This run uses the IHP SG13G2 PDK with a modified .lib file. The gates' delay, capacitance and power values were changed, so the results differ from those of the original IHP SG13G2. The other PDK files (.lef, .gds, wire RC) are unchanged.

===== config.mk =====
export PLATFORM = ihp-sg13g2
export DESIGN_NAME = mmio_uart_tx
export DESIGN_NICKNAME = d
export VERILOG_FILES = /design/src/rtl/uart_pkg.sv /design/src/rtl/sync_fifo.sv /design/src/rtl/mmio_uart_tx.sv
export SDC_FILE = /design/constraint.sdc
export NUM_CORES = 1
export LEC_CHECK = 0
export BUFFER_PORTS_ARGS = -buffer_cell sg13g2_buf_2
export CAP_MARGIN = 20
export CORE_MARGIN = 17
export CORE_UTILIZATION = 35
export CTS_BUF_LIST = sg13g2_buf_8
export DETAILED_ROUTE_END_ITERATION = 7
export HOLD_SLACK_MARGIN = 0.15
export LIB_FILES = /design/modified/sg13g2_stdcell_typ_1p20V_25C.lib
export PLACE_DENSITY = 0.54
export SLEW_MARGIN = 25
export SYNTH_ARGS = -nofsm -noshare
export SYNTH_HDL_FRONTEND = slang
export SYNTH_HIERARCHICAL = 1
export SYNTH_SLANG_ARGS = --single-unit

===== constraint.sdc =====
create_clock -name clk -period 1.3 [get_ports clk]
set_input_delay 0.13 -clock clk [delete_from_list [all_inputs] [get_ports clk]]
set_output_delay 0.13 -clock clk [all_outputs]
set_load 0.01 [all_outputs]

===== src/rtl/uart_pkg.sv =====
// Shared UART definitions: transmitter state encoding, frame width and line levels.
package uart_pkg;

  typedef enum logic [2:0] {IDLE, START, DATA, PARITY, STOP} tx_state_t;

  localparam int FRAME_DATA_BITS = 8;

  localparam logic LINE_IDLE  = 1'b1;
  localparam logic LINE_START = 1'b0;
  localparam logic LINE_STOP  = 1'b1;

endpackage


===== src/rtl/sync_fifo.sv =====
// Single-clock FIFO with occupancy count; a push into a full FIFO is accepted
// only when a pop happens in the same cycle.
module sync_fifo #(
  parameter int WIDTH = 8,
  parameter int DEPTH = 8
) (
  input  logic                   clk,
  input  logic                   reset,
  input  logic                   push,
  input  logic                   pop,
  input  logic [WIDTH-1:0]       wdata,
  output logic [WIDTH-1:0]       rdata,
  output logic [$clog2(DEPTH):0] count,
  output logic                   full,
  output logic                   empty
);
  localparam int AW = $clog2(DEPTH);

  logic [WIDTH-1:0] mem [DEPTH];
  logic [AW-1:0]    wr_ptr;
  logic [AW-1:0]    rd_ptr;
  logic             do_push;
  logic             do_pop;

  assign empty   = (count == '0);
  assign full    = (count == (AW+1)'(DEPTH));
  assign do_pop  = pop & ~empty;
  assign do_push = push & (~full | do_pop);
  assign rdata   = mem[rd_ptr];

  always_ff @(posedge clk) begin
    if (do_push) mem[wr_ptr] <= wdata;
  end

  // Pointers are exactly log2(DEPTH) wide so they wrap without explicit compare.
  always_ff @(posedge clk or negedge reset) begin
    if (!reset) begin
      wr_ptr <= '0;
      rd_ptr <= '0;
      count  <= '0;
    end else begin
      if (do_push) wr_ptr <= wr_ptr + 1'b1;
      if (do_pop)  rd_ptr <= rd_ptr + 1'b1;
      case ({do_push, do_pop})
        2'b10:   count <= count + 1'b1;
        2'b01:   count <= count - 1'b1;
        default: count <= count;
      endcase
    end
  end

endmodule


===== src/rtl/mmio_uart_tx.sv =====
// Memory-mapped console transmitter: byte stores to TX_ADDR are queued and sent 8N1.
// Define UART_TX_PARITY_EN to insert an even-parity bit between data and stop.
module mmio_uart_tx
  import uart_pkg::*;
#(
  parameter logic [31:0] TX_ADDR      = 32'h0001_0000,
  parameter int          CLKS_PER_BIT = 16,
  parameter int          FIFO_DEPTH   = 8
) (
  input  logic        clk,
  input  logic        reset,
  input  logic        data_write,
  input  logic [7:0]  data,
  input  logic [31:0] data_address,
  output logic        tx,
  output logic        busy,
  output logic        fifo_full,
  output logic        overflow
);
  localparam int            CW         = $clog2(CLKS_PER_BIT);
  localparam logic [CW-1:0] CNT_RELOAD = CW'(CLKS_PER_BIT - 1);

  tx_state_t                     state;
  logic [CW-1:0]                 baud_cnt;
  logic [2:0]                    bit_idx;
  logic [FRAME_DATA_BITS-1:0]    shreg;
  logic [FRAME_DATA_BITS-1:0]    fifo_rdata;
  logic [$clog2(FIFO_DEPTH):0]   fifo_count;
  logic                          fifo_empty;
  logic                          accept;
  logic                          pop;
  logic                          bit_done;
`ifdef UART_TX_PARITY_EN
  logic                          parity_bit;
`endif

  assign accept   = data_write && (data_address == TX_ADDR);
  assign bit_done = (baud_cnt == '0);
  // Popping at stop expiry lets the next start bit follow with no idle gap.
  assign pop      = ~fifo_empty & ((state == IDLE) | ((state == STOP) & bit_done));
  assign busy     = (state != IDLE) | (fifo_count != '0);

  sync_fifo #(.WIDTH(FRAME_DATA_BITS), .DEPTH(FIFO_DEPTH)) u_fifo (
    .clk   (clk),
    .reset (reset),
    .push  (accept),
    .pop   (pop),
    .wdata (data),
    .rdata (fifo_rdata),
    .count (fifo_count),
    .full  (fifo_full),
    .empty (fifo_empty)
  );

  always_ff @(posedge clk or negedge reset) begin
    if (!reset) overflow <= 1'b0;
    else if (accept && fifo_full && !pop) overflow <= 1'b1;
  end

  always_ff @(posedge clk or negedge reset) begin
    if (!reset) begin
      state    <= IDLE;
      baud_cnt <= '0;
      bit_idx  <= '0;
      shreg    <= '0;
      tx       <= LINE_IDLE;
`ifdef UART_TX_PARITY_EN
      parity_bit <= 1'b0;
`endif
    end else if (pop) begin
      state    <= START;
      tx       <= LINE_START;
      baud_cnt <= CNT_RELOAD;
      shreg    <= fifo_rdata;
`ifdef UART_TX_PARITY_EN
      parity_bit <= ^fifo_rdata;
`endif
    end else if (state != IDLE) begin
      if (!bit_done) begin
        baud_cnt <= baud_cnt - 1'b1;
      end else begin
        baud_cnt <= CNT_RELOAD;
        unique case (state)
          START: begin
            state   <= DATA;
            tx      <= shreg[0];
            bit_idx <= '0;
          end
          DATA: begin
            if (bit_idx == 3'(FRAME_DATA_BITS - 1)) begin
`ifdef UART_TX_PARITY_EN
              state <= PARITY;
              tx    <= parity_bit;
`else
              state <= STOP;
              tx    <= LINE_STOP;
`endif
            end else begin
              bit_idx <= bit_idx + 1'b1;
              shreg   <= {1'b0, shreg[FRAME_DATA_BITS-1:1]};
              tx      <= shreg[1];
            end
          end
          PARITY: begin
            state <= STOP;
            tx    <= LINE_STOP;
          end
          default: begin
            state <= IDLE;
            tx    <= LINE_IDLE;
          end
        endcase
      end
    end
  end

endmodule


===== ihp-sg13g2_excerpts/config.mk =====
# Excerpt of ihp-sg13g2/config.mk
# A value set with ?= is a default, which the design's own settings replace.
export DONT_USE_CELLS += \
sg13g2_lgcp_1 \
sg13g2_sighold \
sg13g2_slgcp_1 \
sg13g2_dfrbp_2
export IO_PLACER_V ?= Metal2
export IO_PLACER_H ?= Metal3
export CORE_MARGIN ?= 17.5
export PLACE_DENSITY ?= 0.65
export MIN_ROUTING_LAYER    ?= Metal2
export MAX_ROUTING_LAYER    ?= Metal5

===== ihp-sg13g2_excerpts/tech.lef =====
# Excerpt of ihp-sg13g2/lef/sg13g2_tech.lef
LAYER Metal1
  TYPE ROUTING ;
  DIRECTION HORIZONTAL ;
  PITCH 0.42 ;
  WIDTH 0.16 ;
END Metal1
LAYER Metal2
  TYPE ROUTING ;
  DIRECTION VERTICAL ;
  PITCH 0.48 ;
  WIDTH 0.20 ;
END Metal2
LAYER Metal3
  TYPE ROUTING ;
  DIRECTION HORIZONTAL ;
  PITCH 0.42 ;
  WIDTH 0.20 ;
END Metal3
LAYER Metal4
  TYPE ROUTING ;
  DIRECTION VERTICAL ;
  PITCH 0.48 ;
  WIDTH 0.20 ;
END Metal4
LAYER Metal5
  TYPE ROUTING ;
  DIRECTION HORIZONTAL ;
  PITCH 0.42 ;
  WIDTH 0.20 ;
END Metal5
# Excerpt of ihp-sg13g2/lef/sg13g2_stdcell.lef
SITE CoreSite
  CLASS CORE ;
  SIZE 0.48 BY 3.78 ;
END CoreSite

===== ihp-sg13g2_excerpts/setRC.tcl =====
# Excerpt of ihp-sg13g2/setRC.tcl
# kohm/um and pF/um, for estimates until the routed wires are extracted.
set_layer_rc -layer Metal2 -resistance 2.53519E-03 -capacitance 1.69121E-04
set_layer_rc -layer Metal3 -resistance 1.54329E-03 -capacitance 1.82832E-04
set_layer_rc -layer Metal4 -resistance 6.31424E-04 -capacitance 1.66454E-04
set_layer_rc -layer Metal5 -resistance 6.84051E-04 -capacitance 8.57431E-05
set_wire_rc -signal -resistance 2.07259E-03 -capacitance 1.73072E-04
set_wire_rc -clock -resistance 2.48603E-03 -capacitance 1.44812E-04

===== ihp-sg13g2_excerpts/modified/cells.lib =====
/* modified .lib (not the original values) */
/* Excerpt of the modified library that the flow read. Cells: for some kinds of gate, the type with
   the most instances after synthesis. Some cells of the worst setup path after synthesis are
   included. Delay tables are given for some arcs of that path, cut to the rows and columns near its
   slews and loads. Where several tables fit an arc's edges, the slowest sets its delay; tables that
   set no delay on this path are left out. The other tables are samples, cut to their first index
   points. Everything else is left out. */
/* /design/modified/sg13g2_stdcell_typ_1p20V_25C.lib (modified) */
library (sg13g2_stdcell_typ_1p20V_25C) {
  delay_model : table_lookup;
  capacitive_load_unit (1,pf);
  leakage_power_unit : "1pW";
  time_unit : "1ns";
  voltage_unit : "1V";
  nom_voltage : 1.2;
  power_lut_template (POWER_7x7ds1) {
    variable_1 : input_transition_time;
    variable_2 : total_output_net_capacitance;
  }
  lu_table_template (TIMING_DELAY_7x7ds1) {
    variable_1 : input_net_transition;
    variable_2 : total_output_net_capacitance;
  }
  power_lut_template (passive_POWER_7x1ds1) {
    variable_1 : input_transition_time;
  }
  cell (sg13g2_a21oi_1) {
    area : 9.072;
    cell_leakage_power : 176.295;
    pin (Y) {
      direction : "output";
      function : "!((A1*A2)+B1)";
    }
    pin (A1) {
      direction : "input";
      capacitance : 0.00349615;
    }
    pin (A2) {
      direction : "input";
      capacitance : 0.00353741;
    }
    pin (B1) {
      direction : "input";
      capacitance : 0.00333882;
    }
  }
  cell (sg13g2_a21oi_2) {
    area : 14.5152;
    pin (Y) {
      direction : "output";
      function : "!((A1*A2)+B1)";
      timing () {
        related_pin : "B1";
        timing_sense : negative_unate;
        timing_type : combinational;
        when : "(A1 * !A2)";
        cell_fall (TIMING_DELAY_7x7ds1) {
          index_1 ("0.0186, 0.0966");
          index_2 ("0.001, 0.0468, 0.078");
          values ( \
            "0.0102207, 0.037694, 0.0553447", \
            "0.0201258, 0.0611939, 0.0803852" \
          );
        }
      }
    }
    pin (A1) {
      direction : "input";
      capacitance : 0.00674313;
    }
    pin (A2) {
      direction : "input";
      capacitance : 0.00705312;
    }
    pin (B1) {
      direction : "input";
      capacitance : 0.00654253;
    }
  }
  cell (sg13g2_and2_1) {
    area : 9.072;
    cell_leakage_power : 264.211;
    pin (X) {
      direction : "output";
      function : "(A*B)";
      timing () {
        related_pin : "A";
        timing_sense : positive_unate;
        timing_type : combinational;
        cell_rise (TIMING_DELAY_7x7ds1) {
          index_1 ("0.0186, 0.0966, 0.174");
          index_2 ("0.001, 0.0234");
          values ( \
            "0.0596677, 0.121574", \
            "0.0886385, 0.151421", \
            "0.10765, 0.171176" \
          );
        }
      }
    }
    pin (A) {
      direction : "input";
      capacitance : 0.00246628;
    }
    pin (B) {
      direction : "input";
      capacitance : 0.00246004;
    }
  }
  cell (sg13g2_buf_4) {
    area : 14.5152;
    cell_leakage_power : 536.393;
    pin (X) {
      direction : "output";
      function : "A";
      internal_power () {
        related_pin : "A";
        rise_power (POWER_7x7ds1) {
          index_1 ("0.0186, 0.0966");
          index_2 ("0.001, 0.0936");
          values ( \
            "0.0134539, 0.0147821", \
            "0.0132568, 0.0141831" \
          );
        }
      }
    }
    pin (A) {
      direction : "input";
      capacitance : 0.00329491;
    }
  }
  cell (sg13g2_buf_8) {
    area : 23.5872;
    pin (X) {
      direction : "output";
      function : "A";
      timing () {
        related_pin : "A";
        timing_sense : positive_unate;
        timing_type : combinational;
        cell_fall (TIMING_DELAY_7x7ds1) {
          index_1 ("0.0186, 0.0966");
          index_2 ("0.001, 0.1872");
          values ( \
            "0.0491718, 0.100296", \
            "0.0781544, 0.130222" \
          );
        }
      }
    }
    pin (A) {
      direction : "input";
      capacitance : 0.00762354;
    }
  }
  cell (sg13g2_dfrbpq_1) {
    area : 48.9888;
    cell_leakage_power : 694.302;
    pin (Q) {
      direction : "output";
      function : "IQ";
      timing () {
        related_pin : "CLK";
        timing_sense : non_unate;
        timing_type : rising_edge;
        cell_fall (TIMING_DELAY_7x7ds1) {
          index_1 ("0.0186, 0.0966, 0.174");
          index_2 ("0.001, 0.0234");
          values ( \
            "0.132685, 0.179841", \
            "0.165029, 0.212294", \
            "0.186772, 0.234012" \
          );
        }
      }
    }
    pin (CLK) {
      direction : "input";
      capacitance : 0.00310204;
      internal_power () {
        rise_power (passive_POWER_7x1ds1) {
          index_1 ("0.0186, 0.0966, 0.174");
          values ( \
            "0.0107154, 0.0103407, 0.0103663" \
          );
        }
      }
    }
    pin (D) {
      direction : "input";
      capacitance : 0.00158997;
    }
    pin (RESET_B) {
      direction : "input";
      capacitance : 0.00569706;
    }
    ff (IQ,IQN) {
      clear : "RESET_B'";
      clocked_on : "CLK";
      next_state : "D";
    }
  }
  cell (sg13g2_inv_1) {
    area : 5.4432;
    cell_leakage_power : 76.2339;
    pin (Y) {
      direction : "output";
      function : "!(A)";
      timing () {
        related_pin : "A";
        timing_sense : negative_unate;
        timing_type : combinational;
        cell_rise (TIMING_DELAY_7x7ds1) {
          index_1 ("0.0186, 0.0966, 0.174");
          index_2 ("0.001, 0.0234, 0.039");
          values ( \
            "0.0113106, 0.0466933, 0.0704754", \
            "0.0219084, 0.0700585, 0.0947881", \
            "0.0272026, 0.0885665, 0.11618" \
          );
        }
      }
    }
    pin (A) {
      direction : "input";
      capacitance : 0.0029248;
    }
  }
  cell (sg13g2_mux2_1) {
    area : 18.144;
    cell_leakage_power : 495.141;
    pin (X) {
      direction : "output";
      function : "(!S*A0)+(S*A1)";
      timing () {
        related_pin : "S";
        timing_sense : negative_unate;
        timing_type : combinational;
        when : "(A0 * !A1)";
        cell_fall (TIMING_DELAY_7x7ds1) {
          index_1 ("0.0186, 0.0966");
          index_2 ("0.001, 0.0234");
          values ( \
            "0.0859363, 0.126904", \
            "0.106635, 0.147558" \
          );
        }
      }
      internal_power () {
        related_pin : "S";
        rise_power (POWER_7x7ds1) {
          index_1 ("0.0186, 0.0966, 0.174");
          index_2 ("0.001, 0.0234");
          values ( \
            "0.00707988, 0.00737675", \
            "0.00700864, 0.00729045", \
            "0.0069843, 0.00721089" \
          );
        }
      }
    }
    pin (A0) {
      direction : "input";
      capacitance : 0.00244688;
    }
    pin (A1) {
      direction : "input";
      capacitance : 0.00253846;
    }
    pin (S) {
      direction : "input";
      capacitance : 0.00444427;
    }
  }
  cell (sg13g2_nand2_1) {
    area : 7.2576;
    cell_leakage_power : 121.056;
    pin (Y) {
      direction : "output";
      function : "!(A*B)";
    }
    pin (A) {
      direction : "input";
      capacitance : 0.00216445;
    }
    pin (B) {
      direction : "input";
      capacitance : 0.00223359;
    }
  }
  cell (sg13g2_nand4_1) {
    area : 10.8864;
    pin (Y) {
      direction : "output";
      function : "!(A*B*C*D)";
      timing () {
        related_pin : "C";
        timing_sense : negative_unate;
        timing_type : combinational;
        cell_rise (TIMING_DELAY_7x7ds1) {
          index_1 ("0.0186, 0.0966, 0.174");
          index_2 ("0.001, 0.0234");
          values ( \
            "0.0243941, 0.0714477", \
            "0.0472237, 0.103362", \
            "0.0604514, 0.129479" \
          );
        }
      }
    }
    pin (A) {
      direction : "input";
      capacitance : 0.00215327;
    }
    pin (B) {
      direction : "input";
      capacitance : 0.00225775;
    }
    pin (C) {
      direction : "input";
      capacitance : 0.0022718;
    }
    pin (D) {
      direction : "input";
      capacitance : 0.00224951;
    }
  }
  cell (sg13g2_nor2_1) {
    area : 7.2576;
    cell_leakage_power : 133.507;
    pin (Y) {
      direction : "output";
      function : "!(A+B)";
    }
    pin (A) {
      direction : "input";
      capacitance : 0.00228051;
    }
    pin (B) {
      direction : "input";
      capacitance : 0.00218929;
    }
  }
  cell (sg13g2_nor4_1) {
    area : 10.8864;
    pin (Y) {
      direction : "output";
      function : "!(A+B+C+D)";
      timing () {
        related_pin : "B";
        timing_sense : negative_unate;
        timing_type : combinational;
        cell_rise (TIMING_DELAY_7x7ds1) {
          index_1 ("0.0186, 0.0966, 0.174");
          index_2 ("0.001, 0.0234, 0.039");
          values ( \
            "0.0676935, 0.230468, 0.342245", \
            "0.0829813, 0.246505, 0.358648", \
            "0.0932049, 0.259318, 0.371696" \
          );
        }
      }
    }
    pin (A) {
      direction : "input";
      capacitance : 0.00224006;
    }
    pin (B) {
      direction : "input";
      capacitance : 0.00225225;
    }
    pin (C) {
      direction : "input";
      capacitance : 0.00222925;
    }
    pin (D) {
      direction : "input";
      capacitance : 0.00212444;
    }
  }
  cell (sg13g2_o21ai_1) {
    area : 9.072;
    cell_leakage_power : 121.574;
    pin (Y) {
      direction : "output";
      function : "!((A1+A2)*B1)";
      timing () {
        related_pin : "A1";
        timing_sense : negative_unate;
        timing_type : combinational;
        cell_rise (TIMING_DELAY_7x7ds1) {
          index_1 ("0.0186, 0.0966");
          index_2 ("0.001, 0.0234, 0.039");
          values ( \
            "0.0588205, 0.196792, 0.291266", \
            "0.0839065, 0.225308, 0.320031" \
          );
        }
      }
    }
    pin (A1) {
      direction : "input";
      capacitance : 0.00262981;
    }
    pin (A2) {
      direction : "input";
      capacitance : 0.00260567;
    }
    pin (B1) {
      direction : "input";
      capacitance : 0.00250351;
    }
  }
  cell (sg13g2_or3_1) {
    area : 12.7008;
    cell_leakage_power : 187.761;
    pin (X) {
      direction : "output";
      function : "(A+B+C)";
      timing () {
        related_pin : "C";
        timing_sense : positive_unate;
        timing_type : combinational;
        cell_rise (TIMING_DELAY_7x7ds1) {
          index_1 ("0.0966, 0.174");
          index_2 ("0.001, 0.0234, 0.039");
          values ( \
            "0.0741178, 0.127734, 0.162487", \
            "0.092336, 0.1469, 0.18184" \
          );
        }
      }
    }
    pin (A) {
      direction : "input";
      capacitance : 0.0025164;
    }
    pin (B) {
      direction : "input";
      capacitance : 0.0024518;
    }
    pin (C) {
      direction : "input";
      capacitance : 0.00233099;
    }
  }
  cell (sg13g2_tiehi) {
    area : 7.2576;
    cell_leakage_power : 57.4854;
    pin (L_HI) {
      direction : "output";
      function : "1";
    }
  }
  cell (sg13g2_xnor2_1) {
    area : 14.5152;
    cell_leakage_power : 315.523;
    pin (Y) {
      direction : "output";
      function : "!(A^B)";
      timing () {
        related_pin : "A";
        timing_sense : non_unate;
        timing_type : combinational;
        cell_rise (TIMING_DELAY_7x7ds1) {
          index_1 ("0.0186, 0.0966, 0.174");
          index_2 ("0.001, 0.0234, 0.039");
          values ( \
            "0.027742, 0.0950716, 0.140937", \
            "0.0417883, 0.111477, 0.157528", \
            "0.0505141, 0.125647, 0.172096" \
          );
        }
      }
    }
    pin (A) {
      direction : "input";
      capacitance : 0.00511583;
    }
    pin (B) {
      direction : "input";
      capacitance : 0.00463036;
    }
  }
}

Results with the modified .lib:
# Word-level counts from Yosys, hierarchy flattened
# Memory sizes are Yosys's and may differ from the RTL's.
# Index checks and enable logic that the tools add are counted.
# totals
word_cells	79
out_inout_bits	4
input_bits	43
register_bits	30
mem_count	1
ram_bits	64
# mem_list
name	words	word_bits	read_ports	rd_clocked_by_memory_dff	wr	line	rtl
u_fifo.mem	8	8	1	0	1	sync_fifo.sv:19	logic [WIDTH-1:0] mem [DEPTH];
# classes
reduce_logical	18
bitwise	10
n_eq_ne	12
mux	23
add_sub_neg	6
# ops
operator	count
2-to-1 mux 8 bit	5
== test 32 x 17 -> 1 bit (second input constant)	1
2-to-1 mux 3 bit	5
2-to-1 mux 4 bit	3
nonzero test 2 bit	5
adder 3 x 1 -> 3 bit (second input constant)	3
one-hot mux 3 bit (3 select lines)	1
zero test 4 bit	2
one-hot mux 4 bit (2 select lines)	1
subtractor 4 x 1 -> 4 bit (second input constant)	2
== test 3 x 2 -> 1 bit (second input constant)	2
== test 3 bit (second input constant)	2
2-to-1 mux 1 bit	6
one-hot mux 3 bit (2 select lines)	1
AND reduction 5 bit	1
adder 4 x 1 -> 4 bit (second input constant)	1
AND 1 bit	4
== test 4 bit (second input constant)	1
inequality test 2 bit (second input constant)	2
AND reduction 4 bit	1
nonzero test 4 bit	1
== test 3 x 1 -> 1 bit (second input constant)	1
logical AND 1 bit	3
zero test 3 bit	1
10 further kinds	14

# Depth between registers and ports, before layout
# depth
ltp_word	9
depth_mapped	10
mapped_depth_nobuf	7

# Modules after synthesis
# The synthesis kept the hierarchy.
# modules_own_cells
mod	area_each_um2	n_inst	seq_area_each_um2	cells_each
sync_fifo	6442.9	1	3625.2	242
mmio_uart_tx	2149.9	1	979.8	130

# Worst setup path after synthesis
# No wires, ideal clock.
# synth_path
kind	flip-flop to flip-flop
start	register u_fifo.count[0]
end	memory u_fifo.mem[1][0]
path_buffers	4
period_less_slack_ns	1.025
t_required_ns	1.199
arrival_ns	0.924
slack_ns	0.275
setup_time_ns	0.101
stages_incl_launch_ff	11
cell_sequence	dfrbpq_1 buf_8 nor4_1 or3_1 a21oi_2 buf_8 nand3b_1 buf_4 nand4_1 buf_4 mux2_1
# synth_between
elab_chain_len	8
word_cells_on_any_way	10
classes_between	1 x eq/ne; 2 x mux; 6 x bitwise; 1 x reduce/logical
# synth_lines
element	line	rtl
start, declared	sync_fifo.sv:13	output logic [$clog2(DEPTH):0] count,
start signal, assigned	sync_fifo.sv:45	2'b10: count <= count + 1'b1;
start signal, assigned	sync_fifo.sv:46	2'b01: count <= count - 1'b1;
start signal, assigned	sync_fifo.sv:47	default: count <= count;
zero test 4 bit	sync_fifo.sv:25	assign empty = (count == '0);
named net fifo_empty	mmio_uart_tx.sv:29	logic fifo_empty;
NOT 1 bit	mmio_uart_tx.sv:40	assign pop = ~fifo_empty & ((state == IDLE) | ((state == STOP) & bit_done));
AND 1 bit	mmio_uart_tx.sv:40	
named net pop	mmio_uart_tx.sv:31	logic pop;
AND 1 bit	sync_fifo.sv:27	assign do_pop = pop & ~empty;
OR 1 bit	sync_fifo.sv:28	assign do_push = push & (~full | do_pop);
AND 1 bit	sync_fifo.sv:28	
2-to-1 mux 1 bit	sync_fifo.sv:32	if (do_push) mem[wr_ptr] <= wdata;
2-to-1 mux 1 bit (not written as such)	sync_fifo.sv:32	
end, declared	sync_fifo.sv:19	
# The timed path passes the listed nets, and every way through them passes these cells.

# Worst setup path after layout
# layout_path
start	register baud_cnt[0]
end	memory u_fifo.mem[0][3]
# layout_between
elab_chain_len	9
# layout_lines
element	line	rtl
start, declared	mmio_uart_tx.sv:24	logic [CW-1:0] baud_cnt;
start signal, assigned	mmio_uart_tx.sv:80	baud_cnt <= baud_cnt - 1'b1;
zero test 4 bit	mmio_uart_tx.sv:38	assign bit_done = (baud_cnt == '0);
AND 1 bit	mmio_uart_tx.sv:40	
OR 1 bit	mmio_uart_tx.sv:40	
AND 1 bit	mmio_uart_tx.sv:40	
AND 1 bit	sync_fifo.sv:27	
OR 1 bit	sync_fifo.sv:28	
AND 1 bit	sync_fifo.sv:28	
2-to-1 mux 1 bit	sync_fifo.sv:32	
2-to-1 mux 1 bit (not written as such)	sync_fifo.sv:32	
# Every way passes these cells.

# The excerpt's cells in the synthesized netlist
# synth_cell_usage
cell_type	count	area_um2
dfrbpq_1	94	4604.9
mux2_1	89	1614.8
nor2_1	14	101.6
nor4_1	13	141.5
o21ai_1	12	108.9
inv_1	12	65.3
nand2_1	11	79.8
buf_4	9	130.6
nand4_1	9	98.0
xnor2_1	6	87.1
a21oi_1	6	54.4
buf_8	5	117.9
and2_1	5	45.4
or3_1	3	38.1
a21oi_2	2	29.0
tiehi	1	7.3
types not in the excerpt (18)	81	1268.1
all cells	372	8592.8

# Worst setup path after synthesis, arc by arc
# No wires, ideal clock.
# synth_launch
kind	flip-flop to flip-flop
launch_clk_at_ns	0.0000
# synth_arcs
cell_type	pins	edge_in_out	input_transition_ns	load_pF	cell_delay_ns
dfrbpq_1	CLK -> Q	rise -> fall	0.0000	0.0098	0.1434
buf_8	A -> X	fall -> fall	0.0341	0.0262	0.0618
nor4_1	B -> Y	fall -> rise	0.0202	0.0128	0.1538
or3_1	C -> X	rise -> rise	0.1668	0.0067	0.1045
a21oi_2	B1 -> Y	rise -> fall	0.0342	0.0295	0.0310
buf_8	A -> X	fall -> fall	0.0560	0.0335	0.0721
nand3b_1	A_N -> Y	fall -> fall	0.0228	0.0056	0.0776
buf_4	A -> X	fall -> fall	0.0562	0.0212	0.0737
nand4_1	C -> Y	fall -> rise	0.0251	0.0034	0.0315
buf_4	A -> X	rise -> rise	0.0285	0.0359	0.0817
mux2_1	S -> X	rise -> fall	0.0410	0.0016	0.0930
# synth_path_end
arrival_ns	0.9241
t_required_ns	1.1989
slack_ns	0.2748

Results with the modified .lib:
==> metrics.cfg <==
[clock_network]
cts_tree=done
clock_sinks=94
clk_pin_slew_ns=0.02
clock_latency_ns=0.17
htree_levels=4
clk_path_buf_depth=2
ctsRootBufferMaster=buf_8
numCtsBuffers=17
cts_resized=0
cts_hold_buffers=9
post-cts-setup-buffer-count=0

[synth]
syn-cell-area_um2=8593
yosysWarnings=4
syn-instance-count=372
ys_ff_latch=94
ys_seq_area_frac=0.5359
synth_cell_types=34
postSynthAreaPerCell_um2=23.10
synthFlopType=dfrbpq_1

[global_route]
grt_pass1_wl_um=22820
antenna_found_initial=0
grt_start_max_net_pins=17
grt_pass1_vias=3459
grt.overflow.total=0
grt_usage=0.05571

[die]
taps=0
initial_utilization=0.3643
die-area_um2=36360
ioPinCount=47
fp-row-count=40
coreArea_um2=23590
die_w_um=190.7
die_h_um=190.7

[hold_path]
hold_class=flip-flop to flip-flop
holdCritStartpoint=overflow
worstHoldPathCells=1
holdPathEnd=overflow

[timing]
drv_fanout=1
fin_crit_sh=0.8778
slew_viol_final=0
clock_skew_ns=0.003076
fin_crit_ns=1.141
fmaxAchievable_mhz=876.3
hold_viol=0
relSlewSlack=0.8797
worst_pin_slew_ns=0.3016
setup_viol=0
fin_worst_hold_slack_ns=0.2170
setup-tns-final_ns=0
rsz0062_at_grt=no

[worst_setup_path]
cp-end-kind=flip-flop
ff2ff_setup_slack_ns=0.16
cp.arrival_ns=1.21
r2r_cells=7
criticalPathCategory=flip-flop to flip-flop
rr_endpoint=u_fifo/mem[0][3]
worstPathMaxFanout=8
cp.required_ns=1.37
reg2reg_from=baud_cnt[0]
start_kind=flip-flop

[drt]
wl_um=14360
viasPerCell=6.124
dr.pass1.iters=4
avgRoutedWirePerCell_um=27.41
drc=0
vias=3209
drt_iter0_drc=218
postRouteAntennaNets=0

[run]
max_cap_viol_count=0

[place]
port_buffers=46
place.gp.congestion=0.4496
place_hpwl_um=10640

[pwr]
leakage_nw=963.3
pwr_density_cell_nw_per_um2=531.1
ir_drop_mv=3.236
total_power_mw=5.308

[final_layout]
post-route-util=0.4238
num_antenna_cells=0
layout-area-overhead-vs-synth_pct=16.32
fillers=1398
drive_above_1_share=0.1412
register_area_um2=4605
nets=567
multi_input_area_um2=3589

[outcome]
failed_checks=fanout limit
status=finished with violations

per-stage QoR:
stage,setup slack [ns],instance area [um^2],std cells
floorplan,0.2748,9050,435
global placement,0.1084,9437,496
detailed placement,0.09162,9437,496
CTS,0.1574,9996,524
global route,0.06391,9996,524
finish,0.1589,9996,524
cell usage in the layout, fill, tap and decap left out, drive strengths merged, types with 8 or more instances in the layout:
master / count
tiehi: 64
nand4: 9
nand2: 11
o21ai: 12
nor2b: 10
inv: 14
mux2: 89
dfrbpq: 94
nor4: 13
nor2: 14
nor3: 9
a21oi: 8
dlygate4sd3: 9
buf: 102
mux4: 16
where the power goes:
part | internal (mW) | switching [mW]
Combinational | 0.0395 | 0.0620
Sequential | 3.76 | 0.000000297
Clock | 0.724 | 0.722
Total | 4.52 | 0.784
kinds of logic after synthesis:
kind of cell    synth area share
buf+inv                  0.04561
compound gates           0.03651
flops                     0.5359
simple gates              0.1104
other cells            0.0008446
xor+xnor                 0.01182
mux                       0.2589
registers in the layout (all words and copies together), names as in the netlist:
name / cells
u_fifo/mem: 64
shreg: 8
baud_cnt: 4
u_fifo/count: 4
bit_idx: 3
state: 3
u_fifo/rd_ptr: 3
u_fifo/wr_ptr: 3
overflow: 1
tx: 1
Yosys cell counts (8+ instances only):
cell type / count / share of area
nor2_1: 14 / 0.012
nor3_1: 8 / 0.0084
inv_1: 12 / 0.0076
nand4_1: 9 / 0.011
nor2b_1: 9 / 0.0095
nand2_1: 11 / 0.0093
dfrbpq_1: 94 / 0.54
buf_4: 9 / 0.015
o21ai_1: 12 / 0.013
mux4_1: 16 / 0.071
nor4_1: 13 / 0.016
mux2_1: 89 / 0.19
how the worst max path moves through the flow:
| stage | start | endpoint | slack [ns] | cells past startpoint |
|---|---|---|---|---|
| after detailed placement | data_address[18] | u_fifo/mem[1][4] | 0.09 | 8 |
| after global placement | data_address[5] | u_fifo/mem[1][2] | 0.11 | 8 |
| after global routing | baud_cnt[0] | u_fifo/mem[5][5] | 0.06 | 7 |
| after floorplan | u_fifo/count[0] | u_fifo/mem[1][0] | 0.27 | 10 |
| after CTS | baud_cnt[0] | u_fifo/mem[0][3] | 0.16 | 7 |
| final | baud_cnt[0] | u_fifo/mem[0][3] | 0.16 | 7 |
critical path, cell delays in order (launching register included):
cell and delay, ns:
dfrbpq_1 0.19, or4_1 0.21, a21oi_2 0.08, nand3b_1 0.10, buf_1 0.10, and3_1 0.12, buf_1 0.12, mux2_1 0.12
layer usage:
layer / vias up / GRT usage / wire [um]
Metal5: - / 0 / 0
Metal4: 0 / 0 / 366
Metal3: 58 / 0.08521 / 6056
Metal2: 1461 / 0.1441 / 7939
Metal1: 1690 / - / -
final cells by class:
class,instances,area share
multi-input cells,241,0.3590
flip-flops and latches,94,0.4607
clock inverters,2,0.001089
clock buffers,17,0.04012
tie cells,64,0.04647
repair buffers,94,0.08604
inverters,12,0.006535
(Power assumes the default switching activity.)
